**src/rtl/reg_arb_pkg.sv**
```systemverilog
// Shared constants for the two-writer register arbiter: state encoding,
// grant identifiers and the default data width.
package reg_arb_pkg;

  localparam int unsigned WIDTH_DEF = 4;
  localparam int unsigned ST_W      = 2;

  localparam logic [ST_W-1:0] ST_IDLE  = 2'd0;
  localparam logic [ST_W-1:0] ST_WRITE = 2'd1;
  localparam logic [ST_W-1:0] ST_CHECK = 2'd2;
  localparam logic [ST_W-1:0] ST_ACK   = 2'd3;

  localparam logic GNT_A = 1'b0;
  localparam logic GNT_B = 1'b1;

endpackage

```
**src/rtl/reg_write_arbiter_rr_pick2.sv**
```systemverilog
// Two-way round-robin selector: a lone requester wins, a tie goes to the
// requester that was not granted last.
module rr_pick2
  import reg_arb_pkg::*;
(
  input  logic req_a,
  input  logic req_b,
  input  logic last_grant,
  output logic valid,
  output logic winner
);

  always_comb begin
    valid  = req_a | req_b;
    winner = GNT_A;
    if (req_a && req_b) begin
      winner = ~last_grant;
    end else if (req_b) begin
      winner = GNT_B;
    end
  end

endmodule

```
**src/rtl/reg_write_arbiter.sv**
```systemverilog
// Shares one enable register between writers A and B: grants round-robin,
// pulses the register enable once, reads the value back and acks the winner.
module reg_write_arbiter
  import reg_arb_pkg::*;
#(
  parameter int unsigned WIDTH = WIDTH_DEF
) (
  input  logic             clk,
  input  logic             rst_ext,
  input  logic             req_a,
  input  logic [WIDTH-1:0] d_a,
  output logic             ack_a,
  input  logic             req_b,
  input  logic [WIDTH-1:0] d_b,
  output logic             ack_b,
  output logic             wr_err,
  output logic             reg_en,
  output logic [WIDTH-1:0] reg_d,
  input  logic [WIDTH-1:0] reg_q,
  output logic             busy
);

  logic [ST_W-1:0]  state_q, state_d;
  logic [WIDTH-1:0] reg_d_q, reg_d_d;
  logic             reg_en_q, reg_en_d;
  logic             gnt_q, gnt_d;
  logic             last_q, last_d;
  logic             mism_q, mism_d;
  logic             ack_a_q, ack_a_d;
  logic             ack_b_q, ack_b_d;
  logic             wr_err_q, wr_err_d;
  logic             busy_q, busy_d;

  logic             pick_valid;
  logic             pick_winner;

  rr_pick2 u_pick (
    .req_a      (req_a),
    .req_b      (req_b),
    .last_grant (last_q),
    .valid      (pick_valid),
    .winner     (pick_winner)
  );

  // Next-state and registered-output logic; ack/err are loaded in CHECK so
  // they appear exactly during the ACK cycle.
  always_comb begin
    state_d  = state_q;
    reg_d_d  = reg_d_q;
    reg_en_d = 1'b0;
    gnt_d    = gnt_q;
    last_d   = last_q;
    mism_d   = mism_q;
    ack_a_d  = 1'b0;
    ack_b_d  = 1'b0;
    wr_err_d = 1'b0;

    case (state_q)
      ST_IDLE: begin
        if (pick_valid) begin
          state_d  = ST_WRITE;
          reg_en_d = 1'b1;
          gnt_d    = pick_winner;
          reg_d_d  = (pick_winner == GNT_B) ? d_b : d_a;
        end
      end
      ST_WRITE: begin
        state_d = ST_CHECK;
      end
      ST_CHECK: begin
        mism_d   = (reg_q != reg_d_q);
        state_d  = ST_ACK;
        ack_a_d  = (gnt_q == GNT_A);
        ack_b_d  = (gnt_q == GNT_B);
        wr_err_d = mism_d;
      end
      ST_ACK: begin
        last_d  = gnt_q;
        state_d = ST_IDLE;
      end
      default: begin
        state_d = ST_IDLE;
      end
    endcase

    busy_d = (state_d != ST_IDLE);
  end

  always_ff @(posedge clk) begin
    if (rst_ext) begin
      state_q  <= ST_IDLE;
      reg_d_q  <= '0;
      reg_en_q <= 1'b0;
      gnt_q    <= GNT_A;
      last_q   <= GNT_B;
      mism_q   <= 1'b0;
      ack_a_q  <= 1'b0;
      ack_b_q  <= 1'b0;
      wr_err_q <= 1'b0;
      busy_q   <= 1'b0;
    end else begin
      state_q  <= state_d;
      reg_d_q  <= reg_d_d;
      reg_en_q <= reg_en_d;
      gnt_q    <= gnt_d;
      last_q   <= last_d;
      mism_q   <= mism_d;
      ack_a_q  <= ack_a_d;
      ack_b_q  <= ack_b_d;
      wr_err_q <= wr_err_d;
      busy_q   <= busy_d;
    end
  end

  assign ack_a  = ack_a_q;
  assign ack_b  = ack_b_q;
  assign wr_err = wr_err_q;
  assign reg_en = reg_en_q;
  assign reg_d  = reg_d_q;
  assign busy   = busy_q;

endmodule

```
**config.mk**
```make
export PLATFORM = ihp-sg13g2
export DESIGN_NAME = reg_write_arbiter
export DESIGN_NICKNAME = d
export VERILOG_FILES = /design/src/rtl/reg_arb_pkg.sv /design/src/rtl/reg_write_arbiter_rr_pick2.sv /design/src/rtl/reg_write_arbiter.sv
export SDC_FILE = /design/constraint.sdc
export NUM_CORES = 1
export LEC_CHECK = 0
export BUFFER_PORTS_ARGS = -buffer_cell sg13g2_buf_4
export CORE_AREA = 18 18 81 84
export CTS_BUF_LIST = sg13g2_buf_8
export DETAILED_ROUTE_END_ITERATION = 8
export DIE_AREA = 0 0 99 102
export MAX_ROUTING_LAYER = Metal4
export PLACE_DENSITY = 0.6
export RECOVER_POWER = 25
export SLEW_MARGIN = 10
export SYNTH_ARGS = -nofsm -noshare
export SYNTH_HDL_FRONTEND = slang
export SYNTH_SLANG_ARGS = --single-unit
```
**constraint.sdc**
```tcl
create_clock -name clk -period 1.75 [get_ports clk]
set_clock_uncertainty 0.15 [all_clocks]
set_input_delay 0.0875 -clock clk [delete_from_list [all_inputs] [get_ports clk]]
set_output_delay 0.0875 -clock clk [all_outputs]
set_load 0.005 [all_outputs]
```
==> flow_summary_export.csv, run 1 <==
group,metric,value,unit
timing,finalSetupViolCount,0,
layout,seqCellArea,637,µm²
pwr,power.density,609,nW/µm²
yosys,synth_cell_types,21,
cts,worstSkewPairLatency,0.13,ns
routing,wl_metal3,943,µm
timing,rsz0062_at_grt,"no",
die,initial_core_util,29.0,%
grt,grt_max_degree,9,
place,dp_cells,101,
cts,htreeDepth,1,
layout,finish.net_count,125,
timing,finalCriticalPeriod,0.921,ns
layout,antennaDiodeCount,0,
timing,final_hold_viol_count,0,
yosys,synth_area_per_cell,17.9,µm²
yosys,yosys_warnings,1,
worst_setup_path,reg2reg_slack,0.85,ns
layout,design_area,1720,µm²
timing,fmax,1090,MHz
yosys,synth-seq-area-share,54.8,%
worst_setup_path,required,1.58,ns
layout,syn_to_final_growth,48.1,%
worst_setup_path,cp_max_fo,6,
place,dp.final_hpwl,1900,µm
hold_path,hold_end,"reg_d[1]",
grt,grt_pass1_vias,594,
cts,cts_num_sinks,13,
timing,drv_fanout,0,
yosys,netlist.area_leader.share,54.8,%
pwr,leakagePower,151,nW
yosys,synth_area_leaders,"dfrbpq_1, a221oi_1, xor2_1, o21ai_1, and2_1",
yosys,yosysTopAreaCell,"dfrbpq_1",
routing,via_per_inst,4.94,
worst_setup_path,reg2reg_depth,3,
worst_setup_path,endpoint_kind,"flop",
place,port_buffers,24,
status,outcome,"finished clean",
timing,worst_pin_slew,0.147,ns
cts,numCtsBuffers,3,
cts,clk_path_buf_depth,2,
layout,multi_input_area,468,µm²
yosys,ys_ff_latch,13,
cts,tritoncts,"built",
worst_setup_path,critPathArrivalTime,0.75,ns
layout,stdcell_count,108,
hold_path,min_path_cells,3,
timing,maxSlewViolCount,0,
die,dieArea,10100,µm²
timing,whs,0.00863,ns
die,io_pins,25,
yosys,postSynthCellCount,65,
layout,layout-drive-gt1-share,24.1,%
hold_path,hp-class,"input pin to flop",
yosys,synth_area,1160,µm²
layout,fillerInstances,259,
routing,metal4_length,23,µm
yosys,synth.top_cells.by_count,"dfrbpq_1, a221oi_1, inv_1, o21ai_1",
routing,wl_per_cell,21.0,µm
routing,antenna_left,0,
routing,drt-total-wl,2270,µm
die,taps,0,
grt,gr-total-overflow,0,
hold_path,hp-start,"d_a[1]",
timing,finalCritPeriodShare,52.6,%
die,dieHeight,102,µm
cts,clk_pin_slew_worst_paths,0.03,ns
worst_setup_path,r2r_start,"state_q[0]",
yosys,synth_flop_cell,"dfrbpq_1",
worst_setup_path,path_class,"input pin to flop",
place,placed_cell_area,1590,µm²
pwr,ir_drop,2790,µV
cts,postCtsSetupBuffers,0,
yosys,yosys.cell_count.top_type,"dfrbpq_1",
die,rows,17,
worst_setup_path,cp-start-kind,"input pin",
cts,cts-root-buf,"buf_8",
die,fp.dieW,99,µm
routing,first_pass_iters,4,
grt,antenna_found_initial,0,
pwr,total_power,0.00105,W
run,maxCapViolations,0,
routing,routedLengthmetal2,1310,µm
timing,tns,0,ns
grt,globalRouteTotalUtil,4.77,%
die,core,4010,µm²
routing,first_iter_violations,29,
routing,drc,0,
worst_setup_path,rr_endpoint,"reg_d[2]",
grt,grt_pass1_wl,3640,µm
place,gp_congestion,0.612,
routing,vias,533,
timing,slew_headroom,94.1,%
-- layout by cell type, fill, tap and decap left out, drive strengths merged --
cell type and instances:
nor2 7, mux2 1, dfrbpq 13, dlygate4sd3 3, and2 5, nand3 1, or2 2, nor4 1
a21oi 2, inv 8, nor2b 1, o21ai 6, xor2 4, buf 23, nand2 2, dlygate4sd2 5
xnor2 1, tiehi 13, a221oi 8, nand2b 2
-- metrics by stage --
step,setup slack (ns),util [%]
final,0.829,42.9
after global routing,0.780,42.9
after CTS,0.827,42.9
after detailed placement,0.870,39.8
after global placement,0.887,39.8
after floorplan,0.949,-
-- where the power goes --
part	total, W	switching [W]	internal [W]
sequential	0.000574	0.0000437	0.000530
combinational	0.000277	0.000125	0.000152
clock	0.000197	0.0000684	0.000128
total	0.00105	0.000238	0.000810
-- repair_timing --
item / 4_1_cts / 5_1_grt
hold buffers: 3 / 0
resized for setup: 0 / 0
hold endpoints to repair: 5 / 0
-- how the worst max path moves through the flow --
stage	from	endpoint	slack [ns]
6_report	rst_ext	reg_d[2]	0.83
3_3_place_gp	state_q[0]	reg_d[0]	0.89
2_1_floorplan	state_q[0]	reg_d[0]	0.95
5_1_grt	rst_ext	ack_b	0.78
3_5_place_dp	state_q[0]	reg_d[3]	0.87
4_1_cts	rst_ext	state_q[0]	0.83
-- routing by layer --
| metal | vias to the layer above | share of wire, % | GRT usage [%] |
|---|---|---|---|
| Metal1 | 310 | - | - |
| Metal2 | 217 | 57 | 8.70 |
| Metal3 | 6 | 42 | 5.43 |
| Metal4 | 0 | 1.0 | 0 |
| Metal5 | - | 0 | - |
-- cells by family (layout without fill, tap and decap cells) --
kind of cell / after synthesis / after routing / share of synthesized area (%)
buf+inv: 8 / 39 / 4.22
simple gates: 21 / 21 / 16.3
flops: 13 / 13 / 54.8
compound gates: 16 / 16 / 16.3
mux: 1 / 1 / 1.56
other cells: 1 / 13 / 0.625
xor+xnor: 5 / 5 / 6.25
-- area by class of cell --
type,count,share of cell area (%)
Multi-Input combinational cell,43,27.2
Clock inverter,1,0.316
Timing Repair Buffer,28,23.5
Tie cell,13,5.49
Sequential cell,13,37.0
Inverter,7,2.32
Clock buffer,3,4.11
-- critical path: stages --
cell           delay (ns)
dlygate4sd3_1        0.36
buf_4                0.09
buf_1                0.11
a221oi_1             0.10
-- flip-flops by register name, summed over array words and instances (netlist names) --
name	flops
wr_err	1
gnt_q	1
reg_en	1
ack_b	1
reg_d	4
busy	1
state_q	2
last_q	1
ack_a	1
No activity file was read; power rests on OpenSTA's default activity.
==> run 2, diff against run 1 <==
Settings changed: ABC_AREA set to 1.
Clock period 1.75 ns to 0.9 ns, I/O delays scaled along.
==> flow_summary_export.csv, run 2 <==
group,metric,value,unit
status,outcome,"finished clean",
layout,largest_reg_flops,4,
yosys,yosys.cell_count.top_type,"nand2_1",
worst_setup_path,cpMaxStageDelayCell,"dfrbpq_2",
timing,rsz0062_at_grt,"yes",
cts,clk_path_buf_depth,2,
worst_setup_path,path_class,"flop to flop",
routing,vias,566,
place,gp_congestion,0.619,
worst_setup_path,cp_top_family,"simple AND/OR/NAND/NOR gates",
die,taps,0,
cts,cts-root-buf,"buf_8",
layout,syn_to_final_growth,55.5,%
pwr,power.density,915,nW/µm²
place,port_buffers,24,
yosys,synth_area_leaders,"dfrbpq_1, nand2_1, nor2_1, nand3_1, xnor2_1",
timing,worst_pin_slew,0.167,ns
routing,first_pass_iters,4,
yosys,synth_area,1160,µm²
yosys,synth_flop_cell,"dfrbpq_1",
grt,grt_pass1_vias,603,
pwr,ir_drop,5090,µV
cts,htreeDepth,1,
yosys,synth.top_cells.by_count,"nand2_1, dfrbpq_1, nor2_1",
yosys,synth_cell_types,12,
layout,final_cell_mix,"buf_4, nand2_1, tiehi",
yosys,synth-seq-area-share,55.0,%
yosys,netlist.area_leader.share,55.0,%
timing,finalCritPeriodShare,96.3,%
cts,cts_num_sinks,13,
pwr,leakagePower,149,nW
timing,final_hold_viol_count,0,
yosys,synth_area_per_cell,15.0,µm²
die,dieHeight,102,µm
die,dieArea,10100,µm²
die,rows,17,
yosys,yosys_warnings,1,
cts,numCtsBuffers,3,
yosys,postSynthCellCount,77,
worst_setup_path,slowest_delay,0.18,ns
timing,finalCriticalPeriod,0.867,ns
layout,antennaDiodeCount,0,
layout,finish.net_count,143,
worst_setup_path,worstPathCellList,"nor2_2 -> inv_2 -> nor2_2 -> nand2_1 -> nor2b_1 -> nor2_1",
pwr,comb_power_share,20.8,%
grt,grt_max_degree,9,
worst_setup_path,required,0.76,ns
routing,first_iter_violations,44,
timing,fmax,1150,MHz
routing,antenna_left,0,
layout,seqCellArea,640,µm²
hold_path,hp-class,"input pin to flop",
worst_setup_path,cp_max_fo,4,
pwr,pwr-share-seq,55.7,%
pwr,total_power,0.00165,W
timing,maxSlewViolCount,0,
layout,layout_commonest_cell,"buf_4",
die,core,4010,µm²
layout,layout-drive-gt1-share,31.0,%
grt,gr-total-overflow,0,
die,initial_core_util,28.9,%
layout,multi_input_area,513,µm²
timing,tns,0,ns
timing,finalSetupViolCount,0,
place,dp.final_hpwl,1760,µm
routing,via_per_inst,4.49,
layout,fillerInstances,257,
routing,wl_per_cell,17.9,µm
worst_setup_path,cp-start-kind,"flop",
routing,drc,0,
worst_setup_path,endpoint_kind,"flop",
die,fp.dieW,99,µm
timing,drv_fanout,0,
timing,whs,0.0113,ns
pwr,swShare,19.6,%
pwr,p_sw,0.000322,W
worst_setup_path,path_common_cell,"nor2_2",
grt,grt_pass1_wl,3620,µm
routing,drt-total-wl,2250,µm
die,io_pins,25,
worst_setup_path,path_buf_inv,1,
pwr,p_int,0.00132,W
cts,worstSkewPairLatency,0.13,ns
yosys,ys_ff_latch,13,
run,maxCapViolations,0,
cts,clk_pin_slew_worst_paths,0.03,ns
grt,globalRouteTotalUtil,4.71,%
timing,slew_headroom,93.3,%
yosys,yosysTopAreaCell,"dfrbpq_1",
grt,antenna_found_initial,0,
pwr,p_clk_share,23.4,%
cts,tritoncts,"built",
worst_setup_path,critPathArrivalTime,0.73,ns
[run 2: cell count changes after synthesis, sizes merged, moves of 2 or more]
cell / previous run / this run
nand2: 2 / 24
a221oi: 8 / 0
or2: 2 / 0
nand3: 1 / 7
xor2: 4 / 0
nor2: 7 / 12
o21ai: 6 / 2
xnor2: 1 / 4
and2: 5 / 0
nand2b: 2 / 0
nor2b: 1 / 5
[run 2: final timing paths]
kind | start | end | slack [ns] | depth (start not counted)
max | state_q[1] | reg_d[3] | 0.03 | 6
min | d_a[3] | reg_d[3] | 0.01 | 4
max reg2reg | state_q[1] | reg_d[3] | 0.03 | 6
min reg2reg | gnt_q | ack_a | 0.14 | 1
[run 2: worst register-to-register path: stages (launching register included)]
cell and delay, ns:
dfrbpq_2 0.18, nor2_2 0.08, inv_2 0.04, nor2_2 0.11, nand2_1 0.08, nor2b_1 0.06, nor2_1 0.04
[run 2: per-stage QoR]
stage	setup WS (ns)	utilization [%]	instances	instance area [µm²]
2_1_floorplan	0.0712	-	89	1240
3_3_place_gp	-0.00772	40.5	117	1620
3_5_place_dp	-0.00853	40.5	117	1620
4_1_cts	0.0301	43.8	125	1760
5_1_grt	-0.0200	44.9	126	1800
6_report	0.0335	44.9	126	1800
[run 2: kinds of logic after synthesis]
group	after synthesis	share of synthesized area, %
xor+xnor	4	5.02
other cells	1	0.627
flops	13	55.0
buf+inv	6	2.82
compound gates	4	3.13
simple gates	49	33.4
[run 2: what timing repair did]
action,CTS,global route
hold buffers,2,0
gates resized for setup,1,12
setup buffers,2,1
setup endpoints to repair,4,10
pin swaps,0,8
endpoints found under the hold margin,5,0
[run 2: layout make-up]
class / count / share of cell area, %
clock buffer: 3 / 3.93
tie: 13 / 5.24
clock inverter: 1 / 0.302
timing repair buffer: 33 / 24.5
multi-input combinational: 57 / 28.5
sequential: 13 / 35.6
inverter: 6 / 1.92
[run 2: routing by layer]
layer / part of all wire (%) / vias to the layer above / wire (µm) / GRT usage (%)
Metal1: - / 334 / - / -
Metal2: 58 / 232 / 1300 / 9.12
Metal3: 42 / 0 / 948 / 4.94
Metal4: 0 / 0 / 0 / 0
Metal5: 0 / - / 0 / -
[run 2: power by group through the flow]
stage,registers [W],clock network [W],logic (W)
after global routing,0.000926,0.000422,0.000384
after CTS,0.000916,0.000397,0.000321
after floorplan,0.000921,0,0.000145
final,0.000918,0.000386,0.000343
after detailed placement,0.000922,0,0.000295
after global placement,0.000919,0,0.000293
==> run 3, diff against run 2 <==
Settings changed: BUFFER_PORTS_ARGS -buffer_cell sg13g2_buf_4 to -buffer_cell sg13g2_buf_2, CELL_PAD_IN_SITES_DETAIL_PLACEMENT set to 1, CELL_PAD_IN_SITES_GLOBAL_PLACEMENT set to 2, PLACE_DENSITY 0.6 to 0.86.
==> flow_summary_export.csv, run 3 (same netlist as run 2, synthesis figures left out) <==
group,metric,value,unit
routing,via_per_inst,4.61,
grt,grt_pass1_wl,3790,µm
layout,multi_input_area,499,µm²
worst_setup_path,required,0.76,ns
timing,finalCriticalPeriod,0.857,ns
worst_setup_path,path_class,"flop to flop",
routing,antenna_left,0,
timing,worst_pin_slew,0.171,ns
layout,layout_commonest_cell,"buf_2",
die,initial_core_util,28.9,%
die,rows,17,
timing,drv_fanout,0,
worst_setup_path,critPathArrivalTime,0.71,ns
timing,rsz0062_at_grt,"yes",
cts,htreeDepth,1,
hold_path,hp-class,"input pin to flop",
place,dp.final_hpwl,1850,µm
layout,syn_to_final_growth,43.1,%
timing,final_hold_viol_count,0,
layout,finish.net_count,144,
run,maxCapViolations,0,
layout,fillerInstances,302,
routing,wl_per_cell,17.9,µm
pwr,leakagePower,143,nW
die,fp.dieW,99,µm
grt,gr-total-overflow,0,
cts,numCtsBuffers,3,
routing,first_iter_violations,26,
status,outcome,"finished clean",
die,taps,0,
layout,antennaDiodeCount,0,
place,dp_cells,118,
timing,maxSlewViolCount,0,
timing,whs,0.0126,ns
routing,vias,586,
die,dieHeight,102,µm
cts,clk_path_buf_depth,2,
worst_setup_path,cp-start-kind,"flop",
worst_setup_path,cp_max_fo,7,
timing,finalCritPeriodShare,95.2,%
layout,largest_reg_flops,4,
routing,wl_metal3,991,µm
grt,globalRouteTotalUtil,4.92,%
routing,drt-total-wl,2270,µm
grt,grt_max_degree,8,
layout,stdcell_count,127,
cts,cts-root-buf,"buf_8",
grt,grt_pass1_vias,649,
routing,metal4_length,0,µm
layout,layout-drive-gt1-share,27.6,%
routing,drc,0,
worst_setup_path,endpoint_kind,"flop",
pwr,power.density,965,nW/µm²
grt,antenna_found_initial,0,
cts,tritoncts,"built",
place,port_buffers,24,
timing,slew_headroom,93.2,%
place,gp_congestion,0.666,
pwr,ir_drop,3780,µV
routing,routedLengthmetal2,1280,µm
cts,clk_pin_slew_worst_paths,0.03,ns
cts,cts_num_sinks,13,
cts,worstSkewPairLatency,0.13,ns
layout,seqCellArea,639,µm²
timing,finalSetupViolCount,0,
timing,fmax,1170,MHz
die,core,4010,µm²
routing,first_pass_iters,3,
layout,final_cell_mix,"buf_2, nand2_1, tiehi",
die,dieArea,10100,µm²
die,io_pins,25,
run 3: cell count changes in the layout (fill, tap and decap cells not counted), sizes merged:
cell | previous run | this run
buf | 31 | 35
dlygate4sd2 | 3 | 0
run 3: stage by stage:
stage	area (µm²)	worst slack, ns	power (W)	TNS (ns)	utilization [%]
after global routing	1660	-0.0179	0.00169	-0.0515	41.3
final	1660	0.0435	0.00160	0	41.3
after CTS	1630	0.0462	0.00160	0	40.7
after global placement	1500	-0.0331	0.00118	-0.155	37.4
after floorplan	1240	0.0712	0.00107	0	-
after detailed placement	1500	-0.0573	0.00118	-0.307	37.4
run 3: area by class of cell:
cell class | count | share of cell area (%)
inverter | 6 | 2.08
multi-input combinational | 57 | 30.1
clock buffer | 3 | 4.27
timing repair buffer | 34 | 18.9
sequential | 13 | 38.6
tie | 13 | 5.70
clock inverter | 1 | 0.329
run 3: report_power, final:
| group | total [W] | switching [W] | internal, W |
|---|---|---|---|
| combinational | 0.000299 | 0.000150 | 0.000150 |
| sequential | 0.000913 | 0.0000285 | 0.000885 |
| clock | 0.000387 | 0.000137 | 0.000249 |
run 3: metal layers:
| layer | GRT usage [%] | share of wire (%) | vias to the layer above |
|---|---|---|---|
| Metal4 | 0 | 0 | 0 |
| Metal5 | - | 0 | - |
| Metal1 | - | - | 340 |
| Metal2 | 9.12 | 56 | 246 |
| Metal3 | 5.50 | 44 | 0 |
run 3: worst max-delay path, stage by stage, from the launching register on:
cell and delay [ns]:
dfrbpq_2 0.18, nor2_2 0.09, o21ai_1 0.07, buf_4 0.10, nand2_1 0.04, nand2_1 0.05, nor2_1 0.06
run 3: timing repair:
action / 4_1_cts / 5_1_grt
endpoints found under the hold margin: 5 / 0
endpoints found under the setup margin: 6 / 5
setup buffers: 2 / 1
pin swaps: 0 / 5
gates resized for setup: 1 / 8
hold buffers: 2 / 0
run 3: path summary, 6_finish.rpt:
kind | slack [ns] | cells past startpoint | start | end
max | 0.04 | 6 | state_q[1] | reg_d[0]
min | 0.01 | 4 | d_a[3] | reg_d[3]
max reg2reg | 0.04 | 6 | state_q[1] | reg_d[0]
min reg2reg | 0.14 | 1 | gnt_q | ack_a
